[config.mk]
export PLATFORM = asap7
export DESIGN_NAME = gctr_keystream_xor
export DESIGN_NICKNAME = d
export VERILOG_FILES = /design/src/rtl/gctr_keystream_xor_pkg.sv /design/src/rtl/gctr_keystream_xor.sv
export SDC_FILE = /design/constraint.sdc
export NUM_CORES = 1
export LEC_CHECK = 0
export BUFFER_PORTS_ARGS = -buffer_cell BUFx2_ASAP7_75t_R
export CAP_MARGIN = 20
export CORE_AREA = 2.5 2.5 31.3 31.5
export CORNER = BC
export CTS_CLUSTER_DIAMETER = 5
export CTS_CLUSTER_SIZE = 28
export DETAILED_ROUTE_END_ITERATION = 12
export DIE_AREA = 0 0 33.8 34
export MAX_ROUTING_LAYER = M5
export PLACE_DENSITY_LB_ADDON = 0.2
export SLEW_MARGIN = 20
export SYNTH_ARGS = -nofsm -noshare
export SYNTH_HDL_FRONTEND = slang
export SYNTH_SLANG_ARGS = --single-unit
[constraint.sdc]
# times in ps, capacitances in fF
create_clock -name clk -period 336 [get_ports clk]
set_clock_uncertainty 15 [all_clocks]
set_input_delay 67.2 -clock clk [delete_from_list [all_inputs] [get_ports clk]]
set_output_delay 67.2 -clock clk [all_outputs]
set_load 5 [all_outputs]
[src/rtl/gctr_keystream_xor_pkg.sv]
// Shared GCM definitions for the GCTR keystream stage: block width, J0 suffix,
// FSM state encodings and the last-block byte mask helper.
package gctr_keystream_xor_pkg;

  localparam int unsigned GCM_BLK_W = 128;
  localparam logic [31:0] J0_SUFFIX = 32'h0000_0001;

  localparam logic [2:0] S_IDLE     = 3'd0;
  localparam logic [2:0] S_J0_REQ   = 3'd1;
  localparam logic [2:0] S_J0_WAIT  = 3'd2;
  localparam logic [2:0] S_CTR_REQ  = 3'd3;
  localparam logic [2:0] S_CTR_WAIT = 3'd4;
  localparam logic [2:0] S_KS_REQ   = 3'd5;
  localparam logic [2:0] S_KS_WAIT  = 3'd6;
  localparam logic [2:0] S_XFER     = 3'd7;

  // MSB-first mask keeping bytes 0..n-1 (byte 0 = bits [127:120]); n==0 keeps all 16.
  function automatic logic [127:0] byte_mask(input logic [4:0] n);
    logic [127:0] m;
    int unsigned  lim;
    m   = '0;
    lim = (n == 5'd0) ? 32'd16 : {27'd0, n};
    for (int unsigned i = 0; i < 16; i++) begin
      m = {m[119:0], (i < lim) ? 8'hFF : 8'h00};
    end
    return m;
  endfunction

endpackage

[src/rtl/gctr_keystream_xor.sv]
// GCTR consumer: loads the IV, encrypts J0 for the tag mask, then per block
// fetches a counter, encrypts it and XORs the keystream with the data stream.
module gctr_keystream_xor
  import gctr_keystream_xor_pkg::*;
#(
  parameter int unsigned BLK_W     = GCM_BLK_W,
  parameter bit          ZERO_TAIL = 1'b1
) (
  input  logic             clk,
  input  logic             rst_n,
  input  logic             start,
  input  logic             abort,
  input  logic [95:0]      iv96,
  output logic             ctr_load,
  output logic [95:0]      ctr_iv,
  output logic             ctr_next,
  input  logic [BLK_W-1:0] ctr_block,
  input  logic             ctr_valid,
  input  logic             aes_ready,
  output logic             aes_start,
  output logic [BLK_W-1:0] aes_block,
  input  logic [BLK_W-1:0] aes_result,
  input  logic             aes_res_valid,
  output logic [BLK_W-1:0] tag_mask,
  output logic             tag_mask_valid,
  input  logic [BLK_W-1:0] din,
  input  logic             din_valid,
  input  logic             din_last,
  input  logic [4:0]       din_bytes,
  output logic             din_ready,
  output logic [BLK_W-1:0] dout,
  output logic             dout_valid,
  output logic             dout_last,
  output logic [4:0]       dout_bytes,
  input  logic             dout_ready,
  output logic             busy,
  output logic             done
);

  logic [2:0]       r_state;
  logic [95:0]      r_ctr_iv;
  logic             r_ctr_load;
  logic [BLK_W-1:0] r_aes_block;
  logic [BLK_W-1:0] r_ks;
  logic [BLK_W-1:0] r_tag_mask;
  logic             r_tag_mask_valid;
  logic [BLK_W-1:0] r_dout;
  logic             r_dout_valid;
  logic             r_dout_last;
  logic [4:0]       r_dout_bytes;
  logic             r_done;

  logic             w_go;
  logic             w_din_fire;
  logic             w_dout_fire;
  logic [BLK_W-1:0] w_xor;

  // Request pulses are decoded from state so no request escapes during abort or reset.
  assign w_go        = rst_n & ~abort;
  assign ctr_next    = w_go & (r_state == S_CTR_REQ);
  assign aes_start   = w_go & aes_ready & ((r_state == S_J0_REQ) | (r_state == S_KS_REQ));
  assign din_ready   = w_go & (r_state == S_XFER) & (~r_dout_valid | dout_ready);
  assign w_din_fire  = din_valid & din_ready;
  assign w_dout_fire = r_dout_valid & dout_ready;

  always_comb begin
    w_xor = din ^ r_ks;
    if (ZERO_TAIL && din_last) w_xor = w_xor & byte_mask(din_bytes);
  end

  always_ff @(posedge clk) begin
    if (!rst_n) begin
      r_state          <= S_IDLE;
      r_ctr_iv         <= '0;
      r_ctr_load       <= 1'b0;
      r_aes_block      <= '0;
      r_ks             <= '0;
      r_tag_mask       <= '0;
      r_tag_mask_valid <= 1'b0;
      r_dout           <= '0;
      r_dout_valid     <= 1'b0;
      r_dout_last      <= 1'b0;
      r_dout_bytes     <= '0;
      r_done           <= 1'b0;
    end else begin
      r_ctr_load <= 1'b0;
      r_done     <= 1'b0;
      if (w_dout_fire) r_dout_valid <= 1'b0;
      if (abort) begin
        r_state          <= S_IDLE;
        r_dout_valid     <= 1'b0;
        r_tag_mask_valid <= 1'b0;
      end else begin
        case (r_state)
          S_IDLE: if (start) begin
            r_ctr_iv         <= iv96;
            r_ctr_load       <= 1'b1;
            r_tag_mask_valid <= 1'b0;
            // J0 is staged here so J0_REQ presents {ctr_iv, suffix} straight from the register.
            r_aes_block      <= {iv96, J0_SUFFIX};
            r_state          <= S_J0_REQ;
          end
          S_J0_REQ:  if (aes_ready) r_state <= S_J0_WAIT;
          S_J0_WAIT: if (aes_res_valid) begin
            r_tag_mask       <= aes_result;
            r_tag_mask_valid <= 1'b1;
            r_state          <= S_CTR_REQ;
          end
          S_CTR_REQ:  r_state <= S_CTR_WAIT;
          S_CTR_WAIT: if (ctr_valid) begin
            r_aes_block <= ctr_block;
            r_state     <= S_KS_REQ;
          end
          S_KS_REQ:  if (aes_ready) r_state <= S_KS_WAIT;
          S_KS_WAIT: if (aes_res_valid) begin
            r_ks    <= aes_result;
            r_state <= S_XFER;
          end
          S_XFER: if (w_din_fire) begin
            r_dout       <= w_xor;
            r_dout_valid <= 1'b1;
            r_dout_last  <= din_last;
            r_dout_bytes <= din_last ? din_bytes : 5'd16;
            if (din_last) begin
              r_done  <= 1'b1;
              r_state <= S_IDLE;
            end else begin
              r_state <= S_CTR_REQ;
            end
          end
          default: r_state <= S_IDLE;
        endcase
      end
    end
  end

  assign ctr_load       = r_ctr_load;
  assign ctr_iv         = r_ctr_iv;
  assign aes_block      = r_aes_block;
  assign tag_mask       = r_tag_mask;
  assign tag_mask_valid = r_tag_mask_valid;
  assign dout           = r_dout;
  assign dout_valid     = r_dout_valid;
  assign dout_last      = r_dout_last;
  assign dout_bytes     = r_dout_bytes;
  assign busy           = (r_state != S_IDLE);
  assign done           = r_done;

endmodule
==> results of run 1 <==
power by group through the flow:
stage | clock (uW) | combinational (uW) | sequential (uW)
2_1_floorplan | 0 | 489 | 3000
6_report | 5210 | 919 | 2930
3_3_place_gp | 0 | 751 | 3000
3_5_place_dp | 0 | 753 | 3000
5_1_grt | 5340 | 947 | 2930
4_1_cts | 5210 | 908 | 2930
critical path: stages (launching register included):
cell,delay (ps)
DFFHQNx2,59
NOR3x1,16
AND4x2,44
BUFx2,29
placed cells by master (no fill, tap or decap), drive strengths merged, types with 3 or more instances in the layout:
cell type	count
BUF	1751
DFFHQN	621
INV	537
OA211	460
NAND2	365
AND3	164
AO21	115
OR2	99
XOR2	96
OAI22	96
AND2	70
OA21	64
XNOR2	33
CKINVDC	19
OR3	6
OAI21	5
OR5	4
NOR2	3
OR4	3
NOR3	3
flip-flops by register name, summed over array words and instances, names as in the netlist:
register / count
done: 1
dout_bytes: 5
dout_valid: 1
tag_mask_valid: 1
ctr_load: 1
dout_last: 1
ctr_iv: 96
tag_mask: 128
dout: 128
r_ks: 128
r_state: 3
aes_block: 128
per-layer routing:
| layer | routed length [um] | up-vias | GRT usage, % |
|---|---|---|---|
| M2 | 4650 | 17990 | 28.5 |
| M3 | 6570 | 2939 | 28.1 |
| M1 | - | 12651 | - |
| M7 | 0 | - | - |
| M6 | 0 | 0 | - |
| M5 | 1040 | 0 | 5.78 |
| M4 | 2490 | 675 | 9.43 |
cell type report:
cell class | count | area [sq um] | share of cell area [%]
Multi-Input combinational cell | 1589 | 169 | 30.8
Tap cell | 266 | 7.76 | 1.41
Inverter | 504 | 22.1 | 4.02
Clock buffer | 127 | 38.3 | 6.96
Sequential cell | 621 | 181 | 32.9
Clock inverter | 52 | 10.6 | 1.94
Timing Repair Buffer | 1624 | 121 | 21.9
final timing paths:
path,to,slack (ps),cells after the start
hold / removal,tag_mask[55]$_SDFFE_PN0P_,4,3
setup / recovery,din_ready,14,3
hold reg to reg,dout[81]$_SDFFE_PN0P_,20,1
setup reg to reg,dout[9]$_SDFFE_PN0P_,17,6
per-stage QoR:
stage / total power [uW] / utilization [%]
final: 9060 / 66.9
after global routing: 9210 / 66.9
after CTS: 9050 / 66.7
after detailed placement: 3760 / 55.8
after global placement: 3750 / 55.8
after floorplan: 3490 / -
what timing repair did:
action / 4_1_cts / 5_1_grt
hold buffers: 565 / 14
endpoints found under the setup margin: 0 / 1
endpoints found under the hold margin: 484 / 17
setup buffers: 0 / 2
resized for setup: 0 / 3
kinds of logic (layout without fill, tap and decap cells):
family,after synthesis,after routing,share of synthesized area [%]
AO/OA/AOI/OAI,741,741,21.6
XOR/XNOR,129,129,5.27
buffers and inverters,735,2307,10.8
flip-flops,621,621,46.1
AND/OR/NAND/NOR,719,719,16.2
==> flow_summary.toml, run 1 <==
[layout]
diodes = 0
final_nets = 4930
n_fill_cell = 3923
layout.cells.non_filler = 4783
area.growth.synth_to_final_pct = 40.0
fin_area_sq_um = 550
drive_above_1_share_pct = 58.4

[cts]
cts.htree.levels = 3
cts_inserted_buffers = 95
clkSinkCount = 621
clk_path_buf_depth = 3
cts_tree = "done"
clock-root-buffer = "BUFx8"
clk_pin_slew_ps = 10
clkLatencyLatePin_ps = 87

[power]
ir_drop_v = 0.00737
netSwitchingFraction_pct = 25.0
seqPwrFrac_pct = 32.3
switching_power_uw = 2270
p_int_uw = 6790
p_leak_uw = 0.369
pwr-share-comb_pct = 10.1
pwr-share-clk_pct = 57.5
powerDensity_nw_per_um2 = 16500

[die]
rows = 106
start_util_pct = 47.8
coreArea_sq_um = 822
top_level_ports = 989
die_w_um = 33.8
die_h_um = 34
die_area_sq_um = 1150

[critical_path]
critical_path_class = "reg -> out"
worstPathMaxFanout = 14
crit_path_end_kind = "output pin"
startpoint_type = "register"
critPathLaunch = "r_state[0]$_SDFFE_PP0P_"
crit_required_ps = 254
reg2reg_from = "r_state[0]$_SDFFE_PP0P_"
cp_data_arrival_time_ps = 240

[placement]
port_buffers = 988
gp_congestion = 0.690
placed_area_sq_um = 459
dpl_worst_slack_ps = 32.6
detailed_place_hpwl_um = 11200
dp_cells = 4023

[global_routing]
track_usage_pct = 19.0
grt-ovfl-total = 0
grt_start_max_net_pins = 191
grt_pass1_wl_um = 20400
grt_pass1_vias = 30376

[detailed_routing]
initialDrtViolationCount = 870
drc_errors = 0
antenna_left = 0
wirelength_um = 14700
dr.pass1.iters = 4
vias_per_cell = 7.16
wl_per_cell_um = 3.08
vias = 34255

[synth]
ys_types = 30
syn_inst = 2945
yosysMostFrequentCell = "DFFHQNx1"
yosysSeqAreaShare_pct = 46.1
synth.area.top_cells = "DFFHQNx1, OA211x2, NAND2x1"
async_flop_share_pct = 0
syn_area_sq_um = 393
synth_top_area_share_pct = 46.1
synth_top_area_cell = "DFFHQNx1"
ys.flop_type = "DFFHQNx1"
synth_common_cells = "DFFHQNx1, INVx1, OA211x2"
syn-num-nets = 3440
syn_area_per_cell_sq_um = 0.133
synth_warnings = 1
ys_ff_latch = 621

[timing]
setup_ws_ps = 13.7
slew_viol_final = 0
rsz0062_at_grt = "no"
clock.fmax_ghz = 3.10
fin_hold_ws_ps = 4.17
tns_ps = 0
setup_viol = 0
relSlewSlack_pct = 21.4
period_needed_ps = 322
worstMarginPinSlew_ps = 251
hold_viol = 0
fin_crit_sh_pct = 95.9

[status]
status = "finished, final reports clean"

[worst_hold_path]
hp-start = "aes_result[55]"
hp-class = "in -> reg"

[flow_run]
max_cap_viol_count = 0
Note: power is estimated with default switching activity, not from simulation.
==> inputs of run 2 (changes only) <==
--- a/config.mk
+++ b/config.mk
@@ -5,14 +5,15 @@
 export SDC_FILE = /design/constraint.sdc
 export NUM_CORES = 1
 export LEC_CHECK = 0
+export ABC_AREA = 1
 export BUFFER_PORTS_ARGS = -buffer_cell BUFx2_ASAP7_75t_R
 export CAP_MARGIN = 20
-export CORE_AREA = 2.5 2.5 31.3 31.5
+export CORE_AREA = 2.5 2.5 31.5 31.7
 export CORNER = BC
 export CTS_CLUSTER_DIAMETER = 5
 export CTS_CLUSTER_SIZE = 28
 export DETAILED_ROUTE_END_ITERATION = 12
-export DIE_AREA = 0 0 33.8 34
+export DIE_AREA = 0 0 34 34.2
 export MAX_ROUTING_LAYER = M5
 export PLACE_DENSITY_LB_ADDON = 0.2
 export SLEW_MARGIN = 20
==> flow_summary.toml, run 2 <==
[status]
status = "finished, final reports clean"

[global_routing]
grt-ovfl-total = 0
track_usage_pct = 18.9
grt_pass1_wl_um = 20600
grt_pass1_vias = 31177
grt_start_max_net_pins = 92

[detailed_routing]
wl_m4_um = 2550
wl_per_cell_um = 2.95
top_layer_used = "M5"
drc_errors = 0
dr.pass1.iters = 6
antenna_left = 0
drt-m2-wl_um = 4840
vias_per_cell = 6.99
vias = 34773
dr_wl_m3_um = 6360
wirelength_um = 14700
initialDrtViolationCount = 632

[power]
ir_drop_v = 0.00775
pwr-share-clk_pct = 54.5
seqPwrFrac_pct = 33.6
netSwitchingFraction_pct = 25.8
switching_power_uw = 2260
powerDensity_nw_per_um2 = 15500
p_leak_uw = 0.384
p_int_uw = 6520
pwr-share-comb_pct = 11.9

[flow_run]
max_cap_viol_count = 0

[cts]
clk_path_buf_depth = 3
clkSinkCount = 621
clk_pin_slew_ps = 10
clock-root-buffer = "BUFx8"
cts_inserted_buffers = 94
cts_tree = "done"
clkLatencyLatePin_ps = 83
cts.htree.levels = 3
ctsResizeCount = 0

[layout]
layout.cells.non_filler = 4977
area.growth.synth_to_final_pct = 34.8
diodes = 0
mostFrequentLayoutCells = "BUFx2, DFFHQNx1, INVx1"
final_common_cell = "BUFx2"
final_nets = 5128
drive_above_1_share_pct = 53.6

[timing]
slew_viol_final = 0
tns_ps = 0
hold_viol = 0
fin_crit_sh_pct = 96.5
rsz0062_at_grt = "no"
worstMarginPinSlew_ps = 200
clock.fmax_ghz = 3.08
relSlewSlack_pct = 37.6
period_needed_ps = 324
setup_viol = 0

[placement]
gp_congestion = 0.695
dp_cells = 4391
detailed_place_hpwl_um = 11300
port_buffers = 988

[die]
die_area_sq_um = 1160
coreArea_sq_um = 836
die_h_um = 34.2
start_util_pct = 50.4
rows = 107
top_level_ports = 989
die_w_um = 34

[critical_path]
worstPathMaxFanout = 7
startpoint_type = "register"
cp_data_arrival_time_ps = 242
crit_required_ps = 254
critical_path_class = "reg -> out"
crit_path_end_kind = "output pin"

[synth]
yosysMostFrequentCell = "DFFHQNx1"
ys_types = 27
yosysSeqAreaShare_pct = 43.0
ys_ff_latch = 621
synth_warnings = 1
syn_inst = 3290
synth_top_area_cell = "DFFHQNx1"
synth_common_cells = "DFFHQNx1, INVx1, NAND2x1"
syn-num-nets = 3785
synth_top_area_share_pct = 43.0
syn_area_sq_um = 421
syn_area_per_cell_sq_um = 0.128
async_flop_share_pct = 0
ys.flop_type = "DFFHQNx1"
synth.area.top_cells = "DFFHQNx1, NAND2x1, OA21x2"

[worst_hold_path]
hp-class = "in -> reg"
==> run 2: cells by family (layout without fill, tap and decap cells) <==
kind of cell | Yosys count | after routing | share of synthesized area [%]
xor+xnor | 128 | 128 | 4.87
simple gates | 840 | 840 | 18.5
buf+inv | 754 | 2173 | 9.62
flops | 621 | 621 | 43.0
compound gates | 947 | 947 | 24.1
==> run 2: what timing repair did <==
item                                   4_1_cts  5_1_grt
setup buffers                                0        0
endpoints found under the hold margin      431        4
hold buffers                               410        4
==> run 2: stage by stage <==
| stage | instance area, sq um | utilization (%) | power [uW] | worst slack (ps) | hold slack (ps) |
|---|---|---|---|---|---|
| 3_5_place_dp | 493 | 58.9 | 3950 | 30.2 | 30.2 |
| 5_1_grt | 568 | 67.9 | 8940 | 0.0897 | 0.238 |
| 6_report | 568 | 67.9 | 8780 | 11.8 | 4.89 |
| 4_1_cts | 568 | 67.9 | 8790 | 6.33 | 0.0468 |
| 2_1_floorplan | 421 | - | 3640 | 100 | 29.1 |
| 3_3_place_gp | 493 | 58.9 | 3950 | 35.7 | 30.1 |
==> run 2: path summary, 6_finish.rpt <==
kind | startpoint | endpoint | slack (ps) | cells past startpoint
worst max-delay path | r_state[2]$_SDFFE_PP0P_ | din_ready | 12 | 5
worst min-delay path | din[13] | dout[13]$_SDFFE_PN0P_ | 5 | 4
worst max register to register | r_state[0]$_SDFFE_PP0P_ | tag_mask[119]$_SDFFE_PN0P_ | 43 | 7
worst min register to register | dout[115]$_SDFFE_PN0P_ | dout[115]$_SDFFE_PN0P_ | 30 | 2
==> run 2: worst max-delay path, stage by stage, from the launching register on <==
cell and delay (ps):
DFFHQNx1 60, INVx2 23, NAND2x1 24, INVx2 13, AND2x2 18, BUFx2 20
==> run 2: layout make-up <==
| cell class | count | area [sq um] |
|---|---|---|
| Tap cell | 268 | 7.81 |
| Timing Repair Buffer | 1479 | 111 |
| Inverter | 522 | 23.0 |
| Clock inverter | 49 | 9.52 |
| Fill cell | 4109 | 268 |
| Sequential cell | 621 | 181 |
| Multi-Input combinational cell | 1915 | 200 |
| Clock buffer | 123 | 35.5 |
==> run 2: routing by layer <==
metal  up-vias  track usage, %
M7           -               -
M6           0               -
M5           0            5.69
M4         662            9.78
M3        2756            26.9
M2       18220            29.4
M1       13135               -
==> run 2: power by group through the flow <==
stage                     clock (uW)  sequential (uW)  combinational (uW)
after CTS                       4790             2960                1040
after floorplan                    0             3020                 617
after detailed placement           0             3030                 922
after global placement             0             3030                 921
final                           4790             2950                1040
after global routing            4910             2950                1080
==> inputs of run 3 (changes only) <==
--- a/config.mk
+++ b/config.mk
@@ -8,12 +8,11 @@
 export ABC_AREA = 1
 export BUFFER_PORTS_ARGS = -buffer_cell BUFx2_ASAP7_75t_R
 export CAP_MARGIN = 20
-export CORE_AREA = 2.5 2.5 31.5 31.7
+export CORE_AREA = 2.5 2.5 31.7 31.9
 export CORNER = BC
 export CTS_CLUSTER_DIAMETER = 5
-export CTS_CLUSTER_SIZE = 28
 export DETAILED_ROUTE_END_ITERATION = 12
-export DIE_AREA = 0 0 34 34.2
+export DIE_AREA = 0 0 34.2 34.4
 export MAX_ROUTING_LAYER = M5
 export PLACE_DENSITY_LB_ADDON = 0.2
 export SLEW_MARGIN = 20
==> constraint.sdc (replaced) <==
# times in ps, capacitances in fF
create_clock -name clk -period 310 [get_ports clk]
set_clock_uncertainty 15 [all_clocks]
set_input_delay 62 -clock clk [delete_from_list [all_inputs] [get_ports clk]]
set_output_delay 62 -clock clk [all_outputs]
set_load 5 [all_outputs]
==> flow_summary.toml, run 3 (synthesis results as in run 2) <==
[status]
status = "finished, final reports clean"

[worst_hold_path]
hp-class = "in -> reg"
hp-start = "dout_ready"

[timing]
relSlewSlack_pct = 0.315
fin_crit_sh_pct = 96.7
rsz0062_at_grt = "no"
tns_ps = 0
clock.fmax_ghz = 3.33
hold_viol = 0
period_needed_ps = 300
setup_ws_ps = 10.1
worstMarginPinSlew_ps = 319
slew_viol_final = 0
setup_viol = 0

[cts]
clk_pin_slew_ps = 9
clock-root-buffer = "BUFx8"
clkLatencyLatePin_ps = 87
cts_inserted_buffers = 90
clk_path_buf_depth = 3
cts.htree.levels = 3
cts_tree = "done"
clkSinkCount = 621

[die]
rows = 108
top_level_ports = 989
start_util_pct = 49.5
die_h_um = 34.4
die_w_um = 34.2
coreArea_sq_um = 850
die_area_sq_um = 1180

[layout]
final_nets = 5403
n_fill_cell = 4074
regArea_sq_um = 181
area.growth.synth_to_final_pct = 39.5
diodes = 0
drive_above_1_share_pct = 56.2
fin_util_pct = 69.1
final_common_cell = "BUFx2"
mostFrequentLayoutCells = "BUFx2, DFFHQNx1, INVx1"
multiInputGateArea_sq_um = 200

[critical_path]
crit_top_cell = "OA21x2"
critPathLaunch = "r_state[0]$_SDFFE_PP0P_"
cp_top_family = "buffers and inverters"
startpoint_type = "register"
critical_path_buf_inv_count = 4
cp_data_arrival_time_ps = 358
critical_path_class = "reg -> reg"
crit_required_ps = 368
cpMaxStageDelayCell = "DFFHQNx2"
worstPathMaxFanout = 49
path_cells = "BUFx3, INVx1, NOR2x1, NAND2x1, NOR2x2, BUFx6f, OA21x2, OA21x2, BUFx2"
reg2reg_from = "r_state[0]$_SDFFE_PP0P_"
crit_path_end_kind = "register"
crit_path_max_incr_delay_ps = 53

[global_routing]
grt_pass1_vias = 32808
grt-ovfl-total = 0
grt_pass1_wl_um = 21200
track_usage_pct = 19.0
grt_start_max_net_pins = 159

[detailed_routing]
wl_per_cell_um = 2.87
vias = 36366
wirelength_um = 15100
antenna_left = 0
initialDrtViolationCount = 754
drc_errors = 0
dr.pass1.iters = 4
vias_per_cell = 6.92

[power]
ir_drop_v = 0.00884
fin_total_pwr_uw = 9550
p_leak_uw = 0.402
powerDensity_nw_per_um2 = 16300

[placement]
detailed_place_hpwl_um = 11200
dpl_worst_slack_ps = 23.1
gp_congestion = 0.683
port_buffers = 988

[flow_run]
max_cap_viol_count = 0
run 3: worst min-delay path: stages:
cell and delay (ps):
BUFx2 10, BUFx2 13, NOR2x1 10, OA21x2 18
run 3: what timing repair did:
| action | in CTS | in global routing |
|---|---|---|
| pin swaps | 0 | 1 |
| setup endpoints to repair | 2 | 1 |
| setup buffers | 1 | 1 |
| endpoints found under the hold margin | 583 | 7 |
| hold buffers | 678 | 7 |
| gates resized for setup | 2 | 1 |
run 3: worst paths after layout:
check | to | slack (ps) | cells after the start
max | tag_mask[70]$_SDFFE_PN0P_ | 10 | 9
min | dout_valid$_SDFF_PP0_ | 4 | 4
max reg2reg | tag_mask[70]$_SDFFE_PN0P_ | 10 | 9
min reg2reg | dout[104]$_SDFFE_PN0P_ | 31 | 2
run 3: power by group:
group          leakage (uW)  switching (uW)  internal [uW]
combinational         0.260             620            585
clock                0.0398            1720           3420
sequential            0.102            50.5           3150
run 3: area by class of cell:
class                   count  share of cell area [%]
multi-input cells        1915                    34.0
flip-flops and latches    621                    30.8
repair buffers           1758                    22.6
clock buffers             125                    6.11
inverters                 522                    3.91
well taps                 271                    1.35
clock inverters            41                    1.11
run 3: routing by layer:
metal / vias up / track usage [%] / wire (um)
M7: - / - / 0
M6: 0 / - / 0
M5: 0 / 5.17 / 919
M4: 658 / 9.40 / 2630
M3: 3042 / 27.9 / 6660
M2: 18982 / 29.5 / 4860
M1: 13684 / - / -
run 3: per-stage QoR:
| stage | hold slack (ps) | area (sq um) | std cells |
|---|---|---|---|
| final | 3.50 | 587 | 5253 |
| after global routing | 0.293 | 587 | 5253 |
| after CTS | 0.0250 | 586 | 5243 |
| after detailed placement | 30.3 | 494 | 4398 |
| after global placement | 30.1 | 494 | 4398 |
| after floorplan | 29.1 | 421 | 3290 |
